### src/rtl/maquina_cafe_pkg.sv
// Shared state codes and helpers for the parametrised coffee-machine sequencer.
// State codes are fixed and must match the display/debug decoder.
package maquina_cafe_pkg;

  localparam int STATE_W = 4;

  typedef enum logic [STATE_W-1:0] {
    ST_IDLE                = 4'd0,
    ST_LIGAR_MAQUINA       = 4'd1,
    ST_VERIFICAR_AGUA      = 4'd2,
    ST_ENCHER_RESERVATORIO = 4'd3,
    ST_MOER_CAFE           = 4'd4,
    ST_COLOCAR_NO_FILTRO   = 4'd5,
    ST_PASSAR_AGITADOR     = 4'd6,
    ST_TAMPEAR             = 4'd7,
    ST_REALIZAR_EXTRACAO   = 4'd8,
    ST_DESCARTAR           = 4'd9
  } state_t;

  function automatic int max_int(input int a, input int b);
    return (a > b) ? a : b;
  endfunction

  // Brewing states (1-8) are the only ones an abort can interrupt.
  function automatic logic is_abortable(input state_t s);
    logic r;
    case (s)
      ST_LIGAR_MAQUINA, ST_VERIFICAR_AGUA, ST_ENCHER_RESERVATORIO,
      ST_MOER_CAFE, ST_COLOCAR_NO_FILTRO, ST_PASSAR_AGITADOR,
      ST_TAMPEAR, ST_REALIZAR_EXTRACAO: r = 1'b1;
      default:                          r = 1'b0;
    endcase
    return r;
  endfunction

endpackage

### src/rtl/maquina_cafe_step_timer.sv
// Loadable dwell down-counter shared by every timed state of the sequencer.
// expire is high while the count sits at zero, i.e. in the last cycle of a dwell.
module step_timer #(
  parameter int W = 4
) (
  input  logic         clk,
  input  logic         rst_n,
  input  logic         load,
  input  logic [W-1:0] load_value,
  output logic         expire
);

  logic [W-1:0] count;

  // NOTE: sequential state uses non-blocking assignments so every register
  // samples pre-edge values and simulation matches the synthesised flops.
  always_ff @(posedge clk or negedge rst_n) begin
    if (!rst_n) begin
      count <= '0;
    end else if (load) begin
      count <= load_value;
    end else if (count != '0) begin
      count <= count - 1'b1;
    end
  end

  assign expire = (count == '0);

endmodule

### src/rtl/maquina_cafe_param.sv
// Parametrised coffee-machine sequencer: brew order, per-step dwell, reservoir
// level tracking, multi-shot extraction and an abort/discard path.
module maquina_cafe_param
  import maquina_cafe_pkg::*;
#(
  parameter int STEP_CYCLES   = 3,
  parameter int FILL_CYCLES   = 8,
  parameter int CUPS_PER_FILL = 4,
  parameter int LVL_W         = $clog2(CUPS_PER_FILL + 1)
) (
  input  logic               clk,
  input  logic               rst_n,
  input  logic               start,
  input  logic               abort,
  input  logic [1:0]         shots,
  output logic [STATE_W-1:0] state,
  output logic               busy,
  output logic               done,
  output logic [LVL_W-1:0]   water_level
);

  // Longest single dwell is one extraction shot or a fill; 3*STEP keeps headroom
  // for a whole extraction should it ever be loaded in one go.
  localparam int TMR_MAX = max_int(3 * STEP_CYCLES, FILL_CYCLES);
  localparam int TMR_W   = $clog2(TMR_MAX + 1);

  localparam logic [TMR_W-1:0] STEP_LOAD = TMR_W'(STEP_CYCLES - 1);
  localparam logic [TMR_W-1:0] FILL_LOAD = TMR_W'(FILL_CYCLES - 1);

  state_t             st;
  logic [1:0]         shots_lat;
  logic [1:0]         shot_cnt;
  logic [LVL_W-1:0]   level;
  logic               tmr_load;
  logic [TMR_W-1:0]   tmr_value;
  logic               tmr_expire;
  logic               go_start;
  logic               go_abort;
  logic               last_shot;

  step_timer #(.W(TMR_W)) u_timer (
    .clk        (clk),
    .rst_n      (rst_n),
    .load       (tmr_load),
    .load_value (tmr_value),
    .expire     (tmr_expire)
  );

  // The timer is reloaded on the same edge the FSM changes state, so each
  // state sees a fresh count from its first cycle. Exits to IDLE leave it at 0.
  // NOTE: every always_comb output gets a default first so no path leaves it
  // unassigned, which would otherwise infer a latch.
  always_comb begin
    go_start  = (st == ST_IDLE) && start;
    go_abort  = abort && is_abortable(st);
    last_shot = (shot_cnt == shots_lat - 2'd1);
    tmr_load  = 1'b0;
    tmr_value = STEP_LOAD;
    if (go_start || go_abort) begin
      tmr_load = 1'b1;
    end else begin
      case (st)
        ST_VERIFICAR_AGUA: begin
          tmr_load = 1'b1;
          if (level == '0) tmr_value = FILL_LOAD;
        end
        ST_LIGAR_MAQUINA, ST_ENCHER_RESERVATORIO, ST_MOER_CAFE,
        ST_COLOCAR_NO_FILTRO, ST_PASSAR_AGITADOR, ST_TAMPEAR:
          tmr_load = tmr_expire;
        ST_REALIZAR_EXTRACAO:
          tmr_load = tmr_expire && !last_shot;
        default: ;
      endcase
    end
  end

  always_ff @(posedge clk or negedge rst_n) begin
    if (!rst_n) begin
      st        <= ST_IDLE;
      shots_lat <= 2'd1;
      shot_cnt  <= 2'd0;
      level     <= '0;
      done      <= 1'b0;
    end else begin
      done <= 1'b0;
      if (go_abort) begin
        st <= ST_DESCARTAR;
      end else begin
        case (st)
          ST_IDLE: begin
            if (start) begin
              st        <= ST_LIGAR_MAQUINA;
              shots_lat <= (shots == 2'd0) ? 2'd1 : shots;
              shot_cnt  <= 2'd0;
            end
          end
          ST_LIGAR_MAQUINA:
            if (tmr_expire) st <= ST_VERIFICAR_AGUA;
          ST_VERIFICAR_AGUA:
            st <= (level != '0) ? ST_MOER_CAFE : ST_ENCHER_RESERVATORIO;
          ST_ENCHER_RESERVATORIO: begin
            if (tmr_expire) begin
              level <= LVL_W'(CUPS_PER_FILL);
              st    <= ST_VERIFICAR_AGUA;
            end
          end
          ST_MOER_CAFE:
            if (tmr_expire) st <= ST_COLOCAR_NO_FILTRO;
          ST_COLOCAR_NO_FILTRO:
            if (tmr_expire) st <= ST_PASSAR_AGITADOR;
          ST_PASSAR_AGITADOR:
            if (tmr_expire) st <= ST_TAMPEAR;
          ST_TAMPEAR:
            if (tmr_expire) st <= ST_REALIZAR_EXTRACAO;
          ST_REALIZAR_EXTRACAO: begin
            if (tmr_expire) begin
              if (last_shot) begin
                st       <= ST_IDLE;
                done     <= 1'b1;
                shot_cnt <= 2'd0;
                if (level != '0) level <= level - LVL_W'(1);
              end else begin
                shot_cnt <= shot_cnt + 2'd1;
              end
            end
          end
          ST_DESCARTAR:
            if (tmr_expire) st <= ST_IDLE;
          default:
            st <= ST_IDLE;
        endcase
      end
    end
  end

  assign state       = st;
  assign busy        = (st != ST_IDLE);
  assign water_level = level;

endmodule
### config.mk
export PLATFORM = asap7
export DESIGN_NAME = maquina_cafe_param
export DESIGN_NICKNAME = d
export VERILOG_FILES = /design/src/rtl/maquina_cafe_pkg.sv /design/src/rtl/maquina_cafe_step_timer.sv /design/src/rtl/maquina_cafe_param.sv
export SDC_FILE = /design/constraint.sdc
export NUM_CORES = 1
export LEC_CHECK = 0
export ABC_AREA = 1
export BUFFER_PORTS_ARGS = -buffer_cell BUFx2_ASAP7_75t_R
export CORE_MARGIN = 3
export CORE_UTILIZATION = 35
export CORNER = TC
export CTS_CLUSTER_DIAMETER = 20
export DETAILED_ROUTE_END_ITERATION = 10
export PLACE_DENSITY = 0.56
export SYNTH_ARGS = -nofsm -noshare
export SYNTH_HDL_FRONTEND = slang
export SYNTH_SLANG_ARGS = --single-unit
export TNS_END_PERCENT = 100
### constraint.sdc
# times in ps, capacitances in fF
create_clock -name clk -period 340 [get_ports clk]
set_clock_uncertainty 15 [all_clocks]
set_input_delay 85 -clock clk [delete_from_list [all_inputs] [get_ports clk]]
set_output_delay 85 -clock clk [all_outputs]
set_load 2 [all_outputs]
Word level (Yosys, flattened, before mapping) --
Memories as Yosys holds them, arrays and structs flattened. Index checks and enable logic that the tools add are counted.
Operators by class: mux-type cells 33, reduce and logical (&&, ||, !) cells 21, add/sub/neg operators 4, bitwise logic cells 1, eq/ne operators 24
Operators by type and width (number):
- $mux W4 | 13
- $pmux W4 S9 | 1
- $ne A3 B3 Y1 const B | 8
- $mux W3 | 7
- $eq A4 B3 Y1 const B | 4
- $ne A2 B2 Y1 const B | 5
- $reduce_and A9 Y1 | 1
- $eq A4 B2 Y1 const B | 2
- $eq A4 B4 Y1 const B | 2
- $logic_not A4 Y1 | 2
- $mux W2 | 4
- $reduce_bool A4 Y1 | 2
- $pmux W3 S2 | 1
- $reduce_and A6 Y1 | 1
- $reduce_bool A2 Y1 | 3
- $reduce_or A6 Y1 | 1
- $mux W1 | 5
- $eq A4 B1 Y1 const B | 1
- $pmux W2 S2 | 1
- $reduce_and A4 Y1 | 1
- $sub A4 B1 Y4 const B | 1
- $logic_and A1 B1 Y1 | 3
- $logic_not A3 Y1 | 1
- $ne A3 B1 Y1 const B | 1
- 12 further kinds | 12
Storage, ports and cells: logic and storage cells 90, flip-flop bits (word level) 16, bits in read-only memories 16, bits of input ports 6, memories 1
Memory list:
- (name not given) | depth 16, bits a word 1, rd ports 1, clocked after memory_dff 0, write ports 0, line maquina_cafe_pkg.sv:27 | case (s)

Depth between registers and ports, before layout --
depth in word-level cells 7, depth in mapped cells 10

Cells and area by module --
Synthesis repeated with hierarchy kept, for this count alone.
Unflattened totals: cell total of the unflattened synthesis 170, area, all modules 21.068 um^2
Modules (own cells, without submodules):
- maquina_cafe_param | cells an instance 142, area each 17.117 um^2, times used 1, sequential area each 4.549 um^2
- step_timer | cells an instance 28, area each 3.951 um^2, times used 1, sequential area each 1.516 um^2

Worst setup path after synthesis --
OpenSTA, ideal clock, no wires.
path type register to register, start register st[1], in the netlist state[1], end register st[0], in the netlist state[0], stages on the path, launching flop included 11, setup time 22.7 ps, slack 54.6 ps, period minus slack after synthesis 285.4 ps, data arrival time 247.7 ps, path through DFFASRHQNx1 > BUFx12f > NAND2x2 > NOR2x2 > NAND2x2 > AOI21x1 > INVx4 > AND2x4 > NOR2x2 > NAND2x2 > NAND2x2
On the way: longest elaborated chain between the ends 4
Ends and longest elaborated chain:
- start: declaration | line maquina_cafe_param.sv:30 | state_t st;
- start signal: assignment | line maquina_cafe_param.sv:100 | st <= (level != '0) ? ST_MOER_CAFE : ST_ENCHER_RESERVATORIO;
- $mem_v2 Z16 W1 (tied with other cells)
- $logic_and A1 B1 Y1 or $reduce_or A2 Y1 (tied branches)
- $ne A3 B3 Y1 (no source line) (tied with other cells)
- $reduce_and A9 Y1 (no source line) or $mux W4 (tied branches)
Parallel ways exist; a longest one is shown, timed or not. A chain may end at the register's enable or synchronous reset.

Worst setup path after layout --
start register st[3], in the netlist state[3], end output busy
On the way: longest elaborated chain between the ends 1
Ends and longest elaborated chain:
- $reduce_bool A4 Y1 | line maquina_cafe_param.sv:137 | assign busy = (st != ST_IDLE);
- end: declaration | line maquina_cafe_param.sv:17 | output logic busy,
Every way passes these cells.

==> flow_summary.rst <==
.. list-table::
   :header-rows: 1

   * - Metric
     - Value
   * - Vias after detailed routing
     - between 1k and 1.5k
   * - Sum of negative setup slack
     - 0 ps
   * - Logic depth of the worst setup path including buffers
     - 5
   * - Number of antenna cells inserted
     - 0
   * - TritonCTS clock tree
     - built
   * - Worst-margin pin slew
     - about 78 ps
   * - Unrepaired setup endpoints after global routing
     - no
   * - Net switching power figure
     - ~0.28 mW
   * - Vias in the first global route
     - roughly 1.3k
   * - CP cell instances
     - BUFx4f, NAND2x2, NOR2x2, INVx1, BUFx2
   * - Top post-synthesis cells by area
     - DFFASRHQNx1, NAND2x1, OAI21x1
   * - Die height
     - 13.7 um
   * - Biggest fanout along the worst timing path
     - 8
   * - Detailed Routing Iterations Pass 1
     - 2
   * - Worst reg-to-reg setup slack
     - ~20 ps
   * - Average wire per standard cell
     - around 1.5 um
   * - Number of buffers and inverters on the critical path
     - 3
   * - Post-detail-place hpwl
     - about 320 um
   * - Vias per std cell
     - between 5 and 6
   * - Library cell used as clock root buffer
     - BUFx2
   * - Internal power component
     - between 0.2 and 0.25 mW
   * - Net switching fraction of the power
     - between 50% and 60%
   * - Reg clk slew, reported paths
     - around 30 ps
   * - Most numerous cell types in the synthesized netlist
     - NAND2x1, INVx1, DFFASRHQNx1
   * - Routability cong.
     - 0.516
   * - Count of synthesis-stage warnings from yosys
     - 1
   * - Worst slew margin
     - 75.7%
   * - R2r worst-path depth
     - 8
   * - Post-synthesis cell count
     - 154
   * - Detailed Route Iter0 Violations
     - 33
   * - Area of the mapped netlist
     - 21.0 um^2
   * - Number of different library cells in the post-synthesis netlist
     - 31
   * - Final nets
     - ~190
   * - Fraction of the cycle the final worst path needs
     - slightly below 100%
   * - Area share of the leading cell type in the synthesized netlist
     - 28.9%
   * - Yosys top cell by area
     - DFFASRHQNx1
   * - Fraction of layout cells with a size suffix above 1
     - 28.9%
   * - Worst setup path endpoint
     - busy
   * - Top-count cell post-synth
     - NAND2x1
   * - Filler cell count in the final layout
     - 289
   * - Cell type of the slowest stage on the worst timing path
     - DFFASRHQNx1
   * - CTS sink count
     - 16
   * - Bufs on Longest Clock Path
     - 2
   * - I/O Pins
     - 15
   * - Clock network power share
     - 7.2%
   * - GR Util All Layers
     - between 2 and 3%
   * - Initial standard-cell utilization of the core
     - a little under two fifths
   * - Comb power frac
     - roughly 74%
   * - Main flop type after synthesis
     - DFFASRHQNx1
   * - Ys async rst share
     - 100%
   * - Power density relative to cell area
     - around 22,000 nW/um^2
   * - Type of destination of the critical path
     - primary output
   * - Final Hold Violating Endpoints
     - 0
   * - Number of synthesized register bits
     - 16
   * - Setup repair bufs after CTS
     - 0
   * - Proportion of synthesized chip area in sequential cells
     - ~29%
   * - Maximum level of the CTS H-tree
     - 1
   * - First element of the critical path
     - state[3]
   * - Startpoint class of the critical path
     - flip-flop
   * - Mean instance size in the synthesized netlist
     - 0.136 um^2
   * - Maximum number of pins on one net before global-route repair
     - 17
   * - Reg-to-reg critical path startpoint
     - state[1]
   * - Fmax
     - about 3100 MHz
   * - Horizontal extent of the die
     - between 10 and 15 um
   * - Wire length of the first global-routing pass
     - between 600 and 700 um
   * - CP max stage delay
     - around 63 ps
   * - Class of the tightest hold or removal check
     - in -> async
   * - Critical path type
     - reg -> out
   * - FF-to-FF End
     - state[0]
   * - Max-cap check violation count
     - 0
   * - Number of standard-cell rows in the floorplan
     - 27
   * - Inserted Clock Buffers
     - 3
   * - Number of pins exceeding their max-slew limit in the final report
     - 0
   * - Part of the power in registers
     - 19.3%
   * - Clock latency reported for the late side of the worst-skew pair
     - 45 ps
   * - Routed WL
     - around 370 um
   * - Detail Route Antenna Nets
     - 0
   * - Critical path required time
     - ~240 ps
   * - Worst endpoint data arrival time
     - ~230 ps
   * - Leakage
     - between 15 and 20 nW
   * - Overflow left after global routing
     - 0
   * - Family with the most delay on the worst path
     - buffers and inverters
   * - Endpoints failing setup
     - 0
   * - VDD IR-drop max
     - around 3.6 mV
   * - Die Area
     - between 150 and 200 um^2
   * - Total power after layout
     - 0.524 mW
   * - Clock period minus worst slack
     - about 330 ps
   * - DRC violation count after routing
     - 0
   * - Layout-stage area growth over the synthesis result
     - 15.8%
   * - Area inside the core boundary
     - ~56 um^2
   * - Port Buf Inserts
     - 14
   * - Result of the run
     - completed
-- cells by family (layout without fill, tap and decap cells) --
group	Yosys count	in the layout	share of synthesized area [%]
AOI/OAI and AO/OA	36	36	19.2
xor gates and xnor gates	7	7	5.35
buffers and inverters	30	48	11.8
DFF	16	16	28.9
other	1	16	0.208
and+or+nand+nor	64	64	34.5
-- per-layer routing --
layer	routed length [um]	vias up	global-route usage (%)	part of all wire (%)
M7	0	-	0	0
M6	0	0	0	0
M5	7	0	0.628	1.9
M4	36	11	1.38	9.7
M3	187	42	5.00	50
M2	143	735	5.32	38
M1	-	537	-	-
-- how the worst min path moves through the flow --
stage,start,end,depth (start not counted)
after floorplan,rst_n,shots_lat[0],0
after global placement,shots_lat[1],shots_lat[1],1
after detailed placement,shots_lat[1],shots_lat[1],1
after CTS,rst_n,shots_lat[1],1
after global routing,rst_n,state[3],1
final,rst_n,state[2],1
-- cell usage in the layout, fill, tap and decap left out, types with 7 or more instances in the layout --
cell type / count
NOR2x1: 7
INVx1: 20
BUFx2: 17
OAI21x1: 14
NAND2x1: 24
TIEHIx1: 16
AOI21x1: 11
AO21x1: 7
DFFASRHQNx1: 16
NAND3x1: 7
-- power by group through the flow --
stage	clock [mW]	sequential [mW]	combinational [mW]
after global placement	0	0.103	0.385
after floorplan	0	0.0968	0.357
after global routing	0.0411	0.103	0.406
after CTS	0.0390	0.101	0.388
after detailed placement	0	0.103	0.388
final	0.0378	0.101	0.386
-- state kept, by name, indices dropped and copies added, names as in the netlist --
register / cells
done: 1
state: 4
shots_lat: 2
shot_cnt: 2
water_level: 3
u_timer.count: 4
-- per-stage QoR --
step / utilization (%) / std cells / hold slack [ps] / setup slack (ps) / area [um^2]
2_1_floorplan: - / 169 / 43.3 / 54.6 / 21.7
3_3_place_gp: 42.7 / 237 / 50.0 / 24.4 / 23.9
3_5_place_dp: 42.7 / 237 / 50.2 / 19.0 / 23.9
4_1_cts: 43.5 / 241 / 27.3 / 8.61 / 24.3
5_1_grt: 43.5 / 241 / 27.4 / 1.02 / 24.3
6_report: 43.5 / 241 / 28.4 / 12.4 / 24.3
-- cell type report --
class                           count  area, um^2  share of cell area [%]
Multi-Input combinational cell    107        12.4                    51.0
Sequential cell                    16        6.07                    24.9
Inverter                           26        1.72                    7.07
Tap cell                           54        1.57                    6.47
Timing Repair Buffer               18        1.46                    6.00
Tie cell                           16       0.700                    2.88
Clock buffer                        4       0.394                    1.62
-- repair_timing --
| item | in CTS | in global routing |
|---|---|---|
| resized for setup | 0 | 1 |
| hold buffers | 0 | 0 |
| setup endpoints to repair | 0 | 1 |
(Power assumes the default switching activity.)
